`src/rtl/prescaled_counter.sv`:
```
// Up/down modulo counter advanced by an internal prescaler strobe, with load, enable and tick/tc strobes.
// Optional feature macro: PRESCALED_COUNTER_SATURATE_EN (hold at the limits instead of wrapping).
module prescaled_counter #(
  parameter int     WIDTH    = 4,
  parameter longint MODULO   = 16,
  parameter int     PRESCALE = 2097152,
  parameter int     PS_WIDTH = $clog2(PRESCALE) + 1
) (
  input  logic             clk,
  input  logic             rst,
  input  logic             en,
  input  logic             up_dn,
  input  logic             load,
  input  logic [WIDTH-1:0] load_val,
  output logic [WIDTH-1:0] count,
  output logic             tick,
  output logic             tc
);

  localparam logic [WIDTH-1:0]    MAX_CNT = WIDTH'(MODULO - 1);
  localparam logic [PS_WIDTH-1:0] PS_LAST = PS_WIDTH'(PRESCALE - 1);

  logic [PS_WIDTH-1:0] ps_q, ps_d;
  logic [WIDTH-1:0]    count_q, count_d;
  logic                tick_q, tick_d;
  logic                tc_q, tc_d;
  logic                step;
  logic [WIDTH-1:0]    load_clamped;

  // MODULO may equal 2^WIDTH, so the range check is done at 64 bits.
  always_comb begin
    load_clamped = load_val;
    if (64'(load_val) >= 64'(MODULO)) begin
      load_clamped = MAX_CNT;
    end
  end

  assign step = en && !load && (ps_q == PS_LAST);

  always_comb begin
    ps_d    = ps_q;
    count_d = count_q;
    tick_d  = 1'b0;
    tc_d    = 1'b0;
    if (load) begin
      ps_d    = '0;
      count_d = load_clamped;
    end else if (en) begin
      if (step) begin
        ps_d   = '0;
        tick_d = 1'b1;
`ifdef PRESCALED_COUNTER_SATURATE_EN
        if (up_dn) begin
          if (count_q != MAX_CNT) begin
            count_d = count_q + WIDTH'(1);
            tc_d    = (count_q == MAX_CNT - WIDTH'(1));
          end
        end else begin
          if (count_q != '0) begin
            count_d = count_q - WIDTH'(1);
            tc_d    = (count_q == WIDTH'(1));
          end
        end
`else
        if (up_dn) begin
          if (count_q == MAX_CNT) begin
            count_d = '0;
            tc_d    = 1'b1;
          end else begin
            count_d = count_q + WIDTH'(1);
          end
        end else begin
          if (count_q == '0) begin
            count_d = MAX_CNT;
            tc_d    = 1'b1;
          end else begin
            count_d = count_q - WIDTH'(1);
          end
        end
`endif
      end else begin
        ps_d = ps_q + PS_WIDTH'(1);
      end
    end
  end

  always_ff @(posedge clk) begin
    if (rst) begin
      ps_q    <= '0;
      count_q <= '0;
      tick_q  <= 1'b0;
      tc_q    <= 1'b0;
    end else begin
      ps_q    <= ps_d;
      count_q <= count_d;
      tick_q  <= tick_d;
      tc_q    <= tc_d;
    end
  end

  assign count = count_q;
  assign tick  = tick_q;
  assign tc    = tc_q;

endmodule
```
`config.mk`:
```
export PLATFORM = asap7
export DESIGN_NAME = prescaled_counter
export DESIGN_NICKNAME = d
export VERILOG_FILES = /design/src/rtl/prescaled_counter.sv
export SDC_FILE = /design/constraint.sdc
export NUM_CORES = 1
export LEC_CHECK = 0
export BUFFER_PORTS_ARGS = -buffer_cell BUFx2_ASAP7_75t_R
export CELL_PAD_IN_SITES_DETAIL_PLACEMENT = 1
export CELL_PAD_IN_SITES_GLOBAL_PLACEMENT = 1
export CORE_MARGIN = 1.2
export CORE_UTILIZATION = 45
export CORNER = BC
export CTS_CLUSTER_SIZE = 16
export DETAILED_ROUTE_END_ITERATION = 12
export PLACE_DENSITY_LB_ADDON = 0.1
export SYNTH_ARGS = -nofsm -noshare
export SYNTH_HDL_FRONTEND = slang
export SYNTH_SLANG_ARGS = --single-unit
```
`constraint.sdc`:
```
# times in ps, capacitances in fF
create_clock -name clk -period 630 [get_ports clk]
set_input_delay 189 -clock clk [delete_from_list [all_inputs] [get_ports clk]]
set_output_delay 189 -clock clk [all_outputs]
set_load 2 [all_outputs]
```
Yosys cells after proc, flatten, opt, wreduce, memory -nomap -nowiden. Index checks and enable logic that the tools add are counted.

Register bits after elaboration: 28. Latch bits: 0. Bits in writable memories: 0. Memory bits (read-only): 0. Input port bits: 9. Output and inout bits: 6. Word-level logic and storage cells: 32. Memories: 0.

Add/sub/neg operators: 3. $mul: 0. Divide/modulo/power cells: 0. Order comparisons: 0. Eq/ne operators: 2. Shifts and indexed selects: 0. Mux-type cells: 11. Bitwise gates (word level): 2. Reductions and logical operators: 10.

Operators with widths (count): 4-bit 2-to-1 mux (6); 22-bit by 1-bit adder with 22-bit output, second input constant (1); 22-bit by 21-bit equality test with 1-bit output, second input constant (1); 22-bit 2-to-1 mux (1); 4-bit by 1-bit adder with 4-bit output, second input constant (1); 4-bit equality test, second input constant (1); 4-bit zero test (1); 1-bit 2-to-1 mux (4); 2-bit nonzero test (2); 4-bit OR reduction (1); 4-bit by 1-bit subtractor with 4-bit output, second input constant (1); 3-bit OR reduction (1); 1-bit logical AND (2); 1-bit inverter (2); 2-bit AND reduction (1); 2-bit OR reduction (1); 1-bit zero test (1).

Depth between registers and ports, before layout. Gate-level depths: netlist of the first run.

Depth after elaboration: 6. Mapped depth: 6. Gate-level depth less buffers: 5.

Worst setup path after synthesis of the first run. No wires, ideal clock.

Path type: input -> register. From: input en. To: register ps_q[11]. Data arrival time: 329.1 ps. Required time: 615.0 ps. Path slack: 285.8 ps. Cell stages on the path: 6. Path buffers: 1. Path through: INVx1 > OR5x1 > BUFx6f > OR4x2 > XOR2x2 > AND2x2.

Word-level cells in the longest chain between the ends: 3.

Ends and longest elaborated chain: from (decl) (RTL line 11) `input logic en,`; 1-bit logical AND (2 in a row) (RTL line 38) `assign step = en && !load && (ps_q == PS_LAST);`; 22-bit 2-to-1 mux (RTL line 49) `if (step) begin`; to (signal assigned) (RTL line 94) `ps_q <= ps_d;`; to (decl) (RTL line 23) `logic [PS_WIDTH-1:0] ps_q, ps_d;`.

Several ways; a longest one is shown, not always the timed one. A chain may end at the register's enable or synchronous reset.

Final worst setup path of the first run. Same ends and word-level chain as after synthesis.

==> impl_metrics.csv, run 1 <==
group,metric,value,unit
clock_tree,htreeDepth,1,
grt,grt_max_degree,26,
grt,grt_pass1_wl,583,um
worst_hold_path,min_path_type,"reg -> reg",
sta,setup_viol,0,
sta,worst_slew_pin_slew,126,ps
yosys,synthesis.nets,160,
setup_path,cp-endpoint,"ps_q[11]",
setup_path,crit_path_end_kind,"flip-flop",
setup_path,r2r-start,"ps_q[4]",
yosys,synthAdderAreaFrac,0,%
finish,area_growth_syn_to_layout,10.8,%
placement,gp_congestion,0.478,
yosys,synth_compound_area_share,9.47,%
sta,slew_viol_final,0,
grt,grt_usage,5.53,%
yosys,synth_comb_area_leader,"simple AND/OR/NAND/NOR gates",
finish,fin_util,51.9,%
setup_path,worstSetupStartpointType,"primary input",
power,p_leak,12.8,nW
sta,period_share,52.2,%
yosys,synth-xor-area-share,8.03,%
floorplanning,die_height,9.09,um
run_status,status,"complete, no violations",
sta,fin_crit,329,ps
clock_tree,cts_hold_buf,0,
setup_path,ff2ff_setup_slack,388,ps
finish,mostFrequentLayoutCell,"DFFHQNx1",
route,drc_errors,0,
clock_tree,clock-root-buffer,"BUFx2",
yosys,synth_area_per_cell,0.134,um2
sta,holdWs,48.0,ps
yosys,ys_ff_latch,28,
placement,hpwl,265,um
floorplanning,die-area,82.7,um2
floorplanning,die_w,9.09,um
finish,nNetsFinal,173,
sta,finalClockSkew,3.76,ps
placement,io_buffers,14,
clock_tree,clk_pin_slew,36,ps
power,power.total,0.107,mW
route,vias_per_cell,6.36,
route,dr.pass1.iters,3,
floorplanning,ioPinCount,15,
clock_tree,cts_buffer_depth,2,
sta,fmax,3040,MHz
setup_path,worstReg2RegEnd,"ps_q[11]",
floorplanning,initial_utilization,46.8,%
sta,final_hold_viol_count,0,
route,detail_route.wl_per_cell,1.64,um
job,cap_violations,0,
clock_tree,cts_setup_buffers,0,
yosys,synth_ff_type,"DFFHQNx1",
clock_tree,clk-insertion-delay-late,39,ps
sta,setup-tns-final,0,ps
placement,place_area,22.1,um2
grt,grt_pass1_vias,1316,
route,drt_iter0_drc,13,
floorplanning,row_count,24,
yosys,yosysWarningCount,1,
setup_path,critical_path_class,"in -> reg",
sta,grt_setup_unrepaired,"false",
yosys,yosys.area_share.simple,36.6,%
power,ir_drop,1.06,mV
finish,drive_above_1_share,27.6,%
route,vias,1343,
grt,grt_overflow,0,
setup_path,rr_worst_depth,5,
clock_tree,cts_resized,0,
clock_tree,numClockSinks,28,
setup_path,worstPathArrival,359,ps
setup_path,required,660,ps
sta,max_slew_margin,60.5,%
yosys,ys_seq_area_share,40.5,%
yosys,synth.distinct_cells,28,
yosys,async_flop_share,0,%
yosys,syn-instance-count,151,
finish,post-route-cell-area,22.4,um2
setup_path,critPathMaxFanout,10,
yosys,synth_area,20.2,um2
finish,final_cell_mix,"DFFHQNx1 (28), AND3x1 (19), BUFx2 (17)",
clock_tree,cts_tree,"built",
floorplanning,core,43.0,um2
route,ant_nets,0,
power,p_per_area,4800,nW/um2
setup_path,crit_start,"en",
route,wl,347,um
clock_tree,cts_made_buffers,3,
finish,insertedDiodeCount,0,
[sequential cells by signal (all words and copies together), names as in the netlist]
| register | count |
|---|---|
| tc | 1 |
| count | 4 |
| tick | 1 |
| ps_q | 22 |
[per-layer routing]
layer  routed length (um)  GRT usage (%)
M5                     14           1.55
M4                     17           1.95
M3                    167           10.9
M7                      0              0
M6                      0              0
M2                    148           12.4
[synthesized netlist by cell type, drive strengths merged (4+ instances only)]
library cell	n	area (um2)
DFFHQN	28	8.16
AND3	20	1.76
OR4	15	1.55
INV	13	0.569
OR3	13	1.17
NAND2	10	0.875
AND2	7	0.612
BUF	6	0.525
OAI21	6	0.700
XOR2	6	0.962
NOR2	4	0.350
XNOR2	4	0.656
[worst min-delay path by stage]
stage                     startpoint  cells after the start  slack (ps)       to
after CTS                    ps_q[7]                      2          48  ps_q[7]
after detailed placement     ps_q[7]                      2          47  ps_q[7]
after floorplan              ps_q[7]                      2          44  ps_q[7]
after global routing         ps_q[7]                      2          50  ps_q[7]
after global placement       ps_q[7]                      2          46  ps_q[7]
final                        ps_q[7]                      2          48  ps_q[7]
[report_power, final]
group | internal (mW) | total [mW] | switching [mW]
combinational | 0.00504 | 0.0101 | 0.00507
clock | 0.00755 | 0.0284 | 0.0209
sequential | 0.0675 | 0.0687 | 0.00115
[critical path: stages]
cell	delay, ps
BUFx2	11
INVx1	15
OR5x1	55
OR4x2	45
XOR2x2	28
AND2x2	14
[kinds of logic after synthesis]
| group | after synthesis |
|---|---|
| buffers and inverters | 19 |
| xor gates and xnor gates | 10 |
| DFF | 28 |
| and+or+nand+nor | 78 |
| AOI/OAI and AO/OA | 16 |
[cell type report]
type	instances	area [um2]
fill	302	20.7
multi-input combinational	104	10.9
sequential	28	8.16
tap	48	1.40
timing repair buffer	14	1.02
inverter	13	0.569
clock buffer	3	0.219
clock inverter	1	0.0729
[through the flow]
step / instances / worst slack [ps]
3_3_place_gp: 207 / 258
6_report: 211 / 301
3_5_place_dp: 207 / 257
4_1_cts: 211 / 303
5_1_grt: 211 / 297
2_1_floorplan: 151 / 286
Power figures use the tool's default switching activity.
==> run 2: changes to the inputs <==
==> constraint.sdc (replaced) <==
# times in ps, capacitances in fF
create_clock -name clk -period 320 [get_ports clk]
set_input_delay 96 -clock clk [delete_from_list [all_inputs] [get_ports clk]]
set_output_delay 96 -clock clk [all_outputs]
set_load 2 [all_outputs]
==> run 2 against run 1 <==
Critical path depth fell by 1; utilization up 0.24 points; largest power group unchanged; first-iteration DRC count increased by 31%; register-to-register slack worse by 300 ps; clock skew fell by 0.72 ps; cell area up 0.46%.
==> impl_metrics.csv, run 2 (synthesis results as in run 1) <==
group,metric,value,unit
setup_path,slowest_delay,56,ps
clock_tree,numClockSinks,28,
grt,grt_usage,5.74,%
finish,nNetsFinal,175,
worst_hold_path,min_path_type,"reg -> reg",
route,drc_errors,0,
route,vias,1358,
sta,grt_setup_unrepaired,"false",
sta,finalClockSkew,3.04,ps
grt,grt_overflow,0,
setup_path,crit_path_end_kind,"flip-flop",
sta,holdWs,47.2,ps
clock_tree,cts_buffer_depth,2,
setup_path,cp_top_family,"simple AND/OR/NAND/NOR gates",
grt,grt_pass1_vias,1396,
setup_path,worstPathArrival,264,ps
finish,drive_above_1_share,28.0,%
floorplanning,die_w,9.09,um
route,detail_route.wl_per_cell,1.67,um
sta,slew_viol_final,0,
setup_path,r2r-start,"ps_q[11]",
power,ir_drop,2.13,mV
grt,grt_max_degree,24,
floorplanning,row_count,24,
finish,area_growth_syn_to_layout,11.4,%
finish,mostFrequentLayoutCell,"DFFHQNx1",
floorplanning,ioPinCount,15,
finish,post-route-cell-area,22.5,um2
setup_path,crit_buf_inv,0,
placement,place_area,22.2,um2
sta,worst_slew_pin_slew,126,ps
floorplanning,core,43.0,um2
clock_tree,cts_tree,"built",
placement,io_buffers,14,
finish,largest_register,"ps_q",
finish,register_area,8.16,um2
finish,final_cell_mix,"DFFHQNx1 (28), AND3x1 (19), BUFx2 (17)",
clock_tree,cts_hold_buf,0,
setup_path,cp_slowest_cell,"DFFHQNx1",
route,ant_nets,0,
grt,grt_pass1_wl,601,um
finish,multi_input_area,10.9,um2
sta,setup_viol,0,
setup_path,critical_path_class,"reg -> reg",
clock_tree,clk_pin_slew,33,ps
sta,fmax,4260,MHz
floorplanning,die-area,82.7,um2
setup_path,required,349,ps
finish,nFillCells,303,
route,vias_per_cell,6.41,
setup_path,critPathMaxFanout,9,
sta,setup-tns-final,0,ps
placement,gp_congestion,0.478,
worst_hold_path,min_from,"ps_q[7]",
clock_tree,cts_made_buffers,3,
job,cap_violations,0,
clock_tree,clk-insertion-delay-late,37,ps
route,drt_iter0_drc,17,
clock_tree,htreeDepth,1,
setup_path,crit_start,"ps_q[11]",
clock_tree,cts_setup_buffers,0,
clock_tree,cts_resized,0,
power,p_leak,13.0,nW
power,p_per_area,9200,nW/um2
sta,max_slew_margin,60.5,%
setup_path,worstSetupStartpointType,"flip-flop",
run_status,status,"complete, no violations",
finish,largest_reg_flops,22,
sta,final_hold_viol_count,0,
floorplanning,die_height,9.09,um
placement,hpwl,278,um
sta,worst_slack,85.1,ps
clock_tree,clock-root-buffer,"BUFx2",
floorplanning,initial_utilization,46.8,%
power,power.total,0.207,mW
route,wl,353,um
sta,fin_crit,235,ps
sta,period_share,73.4,%
route,dr.pass1.iters,2,
finish,insertedDiodeCount,0,
placement,post-place-ws,51.0,ps
setup_path,crit_chain,"OR5x1, OR3x1, OR4x1, XOR2x2, AND2x2",
==> run 2: cell count changes in the layout (fill, tap and decap cells not counted), sizes merged <==
| cell | previous run | this run |
|---|---|---|
| BUF | 17 | 19 |
| INV | 14 | 13 |
==> run 2: worst reg2reg max path, delay by kind of cell (launching register included) <==
kind                      cells  stage delay (ps)
and+or+nand+nor               4              145
DFF                           1               56
xor gates and xnor gates      1               26
==> run 2: final cells by class <==
class / instances / area share [%]
timing repair buffer: 16 / 5.32
tap: 48 / 6.23
sequential: 28 / 36.4
multi-input combinational: 104 / 48.6
clock buffer: 3 / 0.974
inverter: 13 / 2.53
==> run 2: path summary, 6_finish.rpt <==
| check | cells after the start | to | slack [ps] |
|---|---|---|---|
| hold / removal | 2 | ps_q[7] | 47 |
| setup reg to reg | 5 | ps_q[19] | 85 |
| setup / recovery | 5 | ps_q[19] | 85 |
| hold reg to reg | 2 | ps_q[7] | 47 |
==> run 2: per-stage QoR <==
step	utilization, %	std cells
floorplan	-	151
global placement	51.7	209
detailed placement	51.7	209
CTS	52.2	212
global route	52.2	212
finish	52.2	212
==> run 2: report_power, final <==
group	total (mW)	internal, mW	switching, mW	leakage, nW
clock	0.0510	0.0130	0.0380	0.130
sequential	0.135	0.133	0.00240	4.61
combinational	0.0204	0.0103	0.0101	8.22
total	0.207	0.156	0.0506	13.0
==> run 2: per-layer routing <==
metal / vias up / part of all wire, % / wire (um) / GRT usage [%]
M1: 558 / - / - / -
M2: 735 / 41 / 146 / 12.8
M3: 47 / 49 / 173 / 11.7
M4: 18 / 5.4 / 19 / 1.49
M5: 0 / 3.7 / 13 / 1.71
M6: 0 / 0 / 0 / 0
M7: - / 0 / 0 / 0
==> run 3: changes to the inputs <==
--- a/config.mk
+++ b/config.mk
@@ -5,6 +5,7 @@
 export SDC_FILE = /design/constraint.sdc
 export NUM_CORES = 1
 export LEC_CHECK = 0
+export ABC_AREA = 1
 export BUFFER_PORTS_ARGS = -buffer_cell BUFx2_ASAP7_75t_R
 export CELL_PAD_IN_SITES_DETAIL_PLACEMENT = 1
 export CELL_PAD_IN_SITES_GLOBAL_PLACEMENT = 1
==> constraint.sdc (replaced) <==
# times in ps, capacitances in fF
create_clock -name clk -period 230 [get_ports clk]
set_input_delay 69 -clock clk [delete_from_list [all_inputs] [get_ports clk]]
set_output_delay 69 -clock clk [all_outputs]
set_load 2 [all_outputs]
==> run 3 against run 2 <==
First-iteration DRC count increased by 94%; sequential power grew 40%; routed wire length grew 31%; via count rose by 26%; utilization is 0.10 points higher.
==> impl_metrics.csv, run 3 <==
group,metric,value,unit
run_status,status,"complete, no violations",
yosys,synth_area,26.7,um2
yosys,synth_area_per_cell,0.123,um2
route,dr.pass1.iters,3,
setup_path,r2r-start,"ps_q[0]",
placement,hpwl,384,um
sta,setup_viol,0,
floorplanning,core,55.5,um2
job,cap_violations,0,
clock_tree,numClockSinks,28,
setup_path,rr_worst_depth,8,
setup_path,worstPathArrival,132,ps
route,vias,1717,
finish,fin_util,52.3,%
yosys,ys_seq_area_share,30.6,%
yosys,synth-xor-area-share,1.20,%
floorplanning,die-area,102,um2
power,p_leak,15.4,nW
finish,mostFrequentLayoutCell,"DFFHQNx1",
yosys,synth.top_cells.by_area,"DFFHQNx1 (31%), OAI21x1 (8.3%), NOR2x1 (8.2%), NAND2x1 (7.2%), AOI21x1 (5.7%)",
power,p_per_area,10900,nW/um2
power,power_frac_clock,25.5,%
clock_tree,clock-root-buffer,"BUFx2",
grt,grt_max_degree,17,
route,highest_layer,"M5",
finish,drive_above_1_share,26.2,%
yosys,syn-instance-count,217,
route,ant_nets,0,
clock_tree,cts_buffer_depth,2,
setup_path,cp_top_family,"flip-flops",
placement,io_buffers,14,
route,wl_m4,21,um
route,drc_errors,0,
yosys,synth_ff_type,"DFFHQNx1",
floorplanning,die_w,10.1,um
power,ir_drop,3.49,mV
power,power.share.combinational,14.5,%
sta,slew_viol_final,0,
yosys,synth_compound_area_share,18.7,%
finish,area_growth_syn_to_layout,8.74,%
finish,nFillCells,404,
route,dr_wl_m3,226,um
yosys,synth_top_area_share,30.6,%
yosys,yosysTopAreaCell,"DFFHQNx1",
sta,grt_setup_unrepaired,"false",
worst_hold_path,whs_path_depth,2,
setup_path,critical_path_class,"reg -> out",
worst_hold_path,min_path_type,"in -> reg",
floorplanning,row_count,27,
worst_hold_path,min_from,"rst",
yosys,synthesis.nets,226,
clock_tree,cts_resized,0,
yosys,ys_ff_latch,28,
grt,grt_overflow,0,
power,pwr-share-seq,60.1,%
finish,nNetsFinal,239,
clock_tree,cts_made_buffers,3,
sta,fmax,4990,MHz
sta,worst_slew_pin_slew,46.3,ps
power,switchingPower,0.0900,mW
floorplanning,initial_utilization,48.1,%
finish,final_cell_mix,"DFFHQNx1 (28), INVx1 (27), NOR2x1 (25)",
finish,post-route-cell-area,29.0,um2
setup_path,required,161,ps
clock_tree,clk_pin_slew,37,ps
setup_path,worstSetupStartpointType,"flip-flop",
setup_path,ff2ff_setup_slack,37,ps
setup_path,worstReg2RegEnd,"count[3]",
power,switching_share,28.6,%
route,wl,462,um
finish,largest_register,"ps_q",
sta,max_slew_margin,85.5,%
clock_tree,cts_setup_buffers,0,
setup_path,slowest_delay,57,ps
clock_tree,clk-insertion-delay-late,40,ps
finish,insertedDiodeCount,0,
worst_hold_path,hold_path_end,"count[0]",
grt,grt_pass1_vias,1712,
yosys,synthTopCellsByCount,"DFFHQNx1 (28), INVx1 (27), NOR2x1 (25)",
setup_path,crit_chain,"INVx1, BUFx2",
setup_path,crit_path_end_kind,"primary output",
setup_path,crit_buf_inv,2,
sta,period_share,87.2,%
placement,gp_congestion,0.524,
sta,setup-tns-final,0,ps
sta,finalClockSkew,4.61,ps
finish,largest_reg_flops,22,
route,detail_route.wl_per_cell,1.63,um
grt,grt_usage,5.96,%
yosys,async_flop_share,0,%
yosys,synth_most_common_cell,"DFFHQNx1",
sta,final_hold_viol_count,0,
route,wl_m2,203,um
yosys,yosysWarningCount,1,
clock_tree,cts_tree,"built",
route,drt_iter0_drc,33,
sta,fin_crit,201,ps
yosys,yosys.area_share.simple,40.7,%
placement,place_area,28.7,um2
sta,holdWs,38.9,ps
floorplanning,ioPinCount,15,
clock_tree,htreeDepth,1,
power,intPower,0.225,mW
route,vias_per_cell,6.07,
setup_path,cp_slowest_cell,"DFFHQNx1",
setup_path,critPathMaxFanout,5,
yosys,synth.distinct_cells,32,
grt,grt_pass1_wl,787,um
yosys,synthAdderAreaFrac,0,%
floorplanning,die_height,10.1,um
clock_tree,cts_hold_buf,0,
yosys,synth_comb_area_leader,"simple AND/OR/NAND/NOR gates",
==> run 3: cell families (layout without fill, tap and decap cells) <==
logic type | Yosys count | after routing
buffers and inverters | 41 | 53
and+or+nand+nor | 102 | 102
AOI/OAI and AO/OA | 44 | 44
xor gates and xnor gates | 2 | 2
DFF | 28 | 28
==> run 3: layout make-up <==
type | instances | area [um2] | area share (%)
Multi-Input combinational cell | 148 | 16.2 | 55.8
Sequential cell | 28 | 8.16 | 28.1
Inverter | 33 | 1.60 | 5.53
Tap cell | 54 | 1.57 | 5.43
Timing Repair Buffer | 16 | 1.20 | 4.12
Clock buffer | 3 | 0.219 | 0.754
Clock inverter | 1 | 0.0729 | 0.251
==> run 3: metrics by stage <==
step                instances  power (mW)  setup slack [ps]
CTS                       283       0.317              28.8
finish                    283       0.315              29.5
floorplan                 217       0.234              30.2
detailed placement        279       0.242              10.8
global placement          279       0.241              13.5
global route              283       0.323              23.7
==> run 3: metal layers <==
metal / up-vias / global-route usage (%)
M4: 10 / 1.45
M2: 937 / 14.1
M5: 0 / 1.09
M6: 0 / 0
M3: 49 / 12.0
M1: 721 / -
M7: - / 0
==> run 3: power groups by stage <==
stage	sequential, mW	combinational, mW	clock [mW]
after floorplan	0.196	0.0381	0
after global placement	0.196	0.0451	0
after detailed placement	0.196	0.0459	0
after CTS	0.189	0.0460	0.0820
after global routing	0.189	0.0480	0.0858
final	0.189	0.0456	0.0801
==> run 3: worst max path at each step <==
stage | from | endpoint | slack (ps) | depth (start not counted)
after floorplan | en | ps_q[12] | 30 | 9
after global placement | en | ps_q[12] | 13 | 9
after detailed placement | en | ps_q[12] | 11 | 9
after CTS | count[0] | count[0] | 29 | 2
after global routing | count[0] | count[0] | 24 | 2
final | count[0] | count[0] | 29 | 2
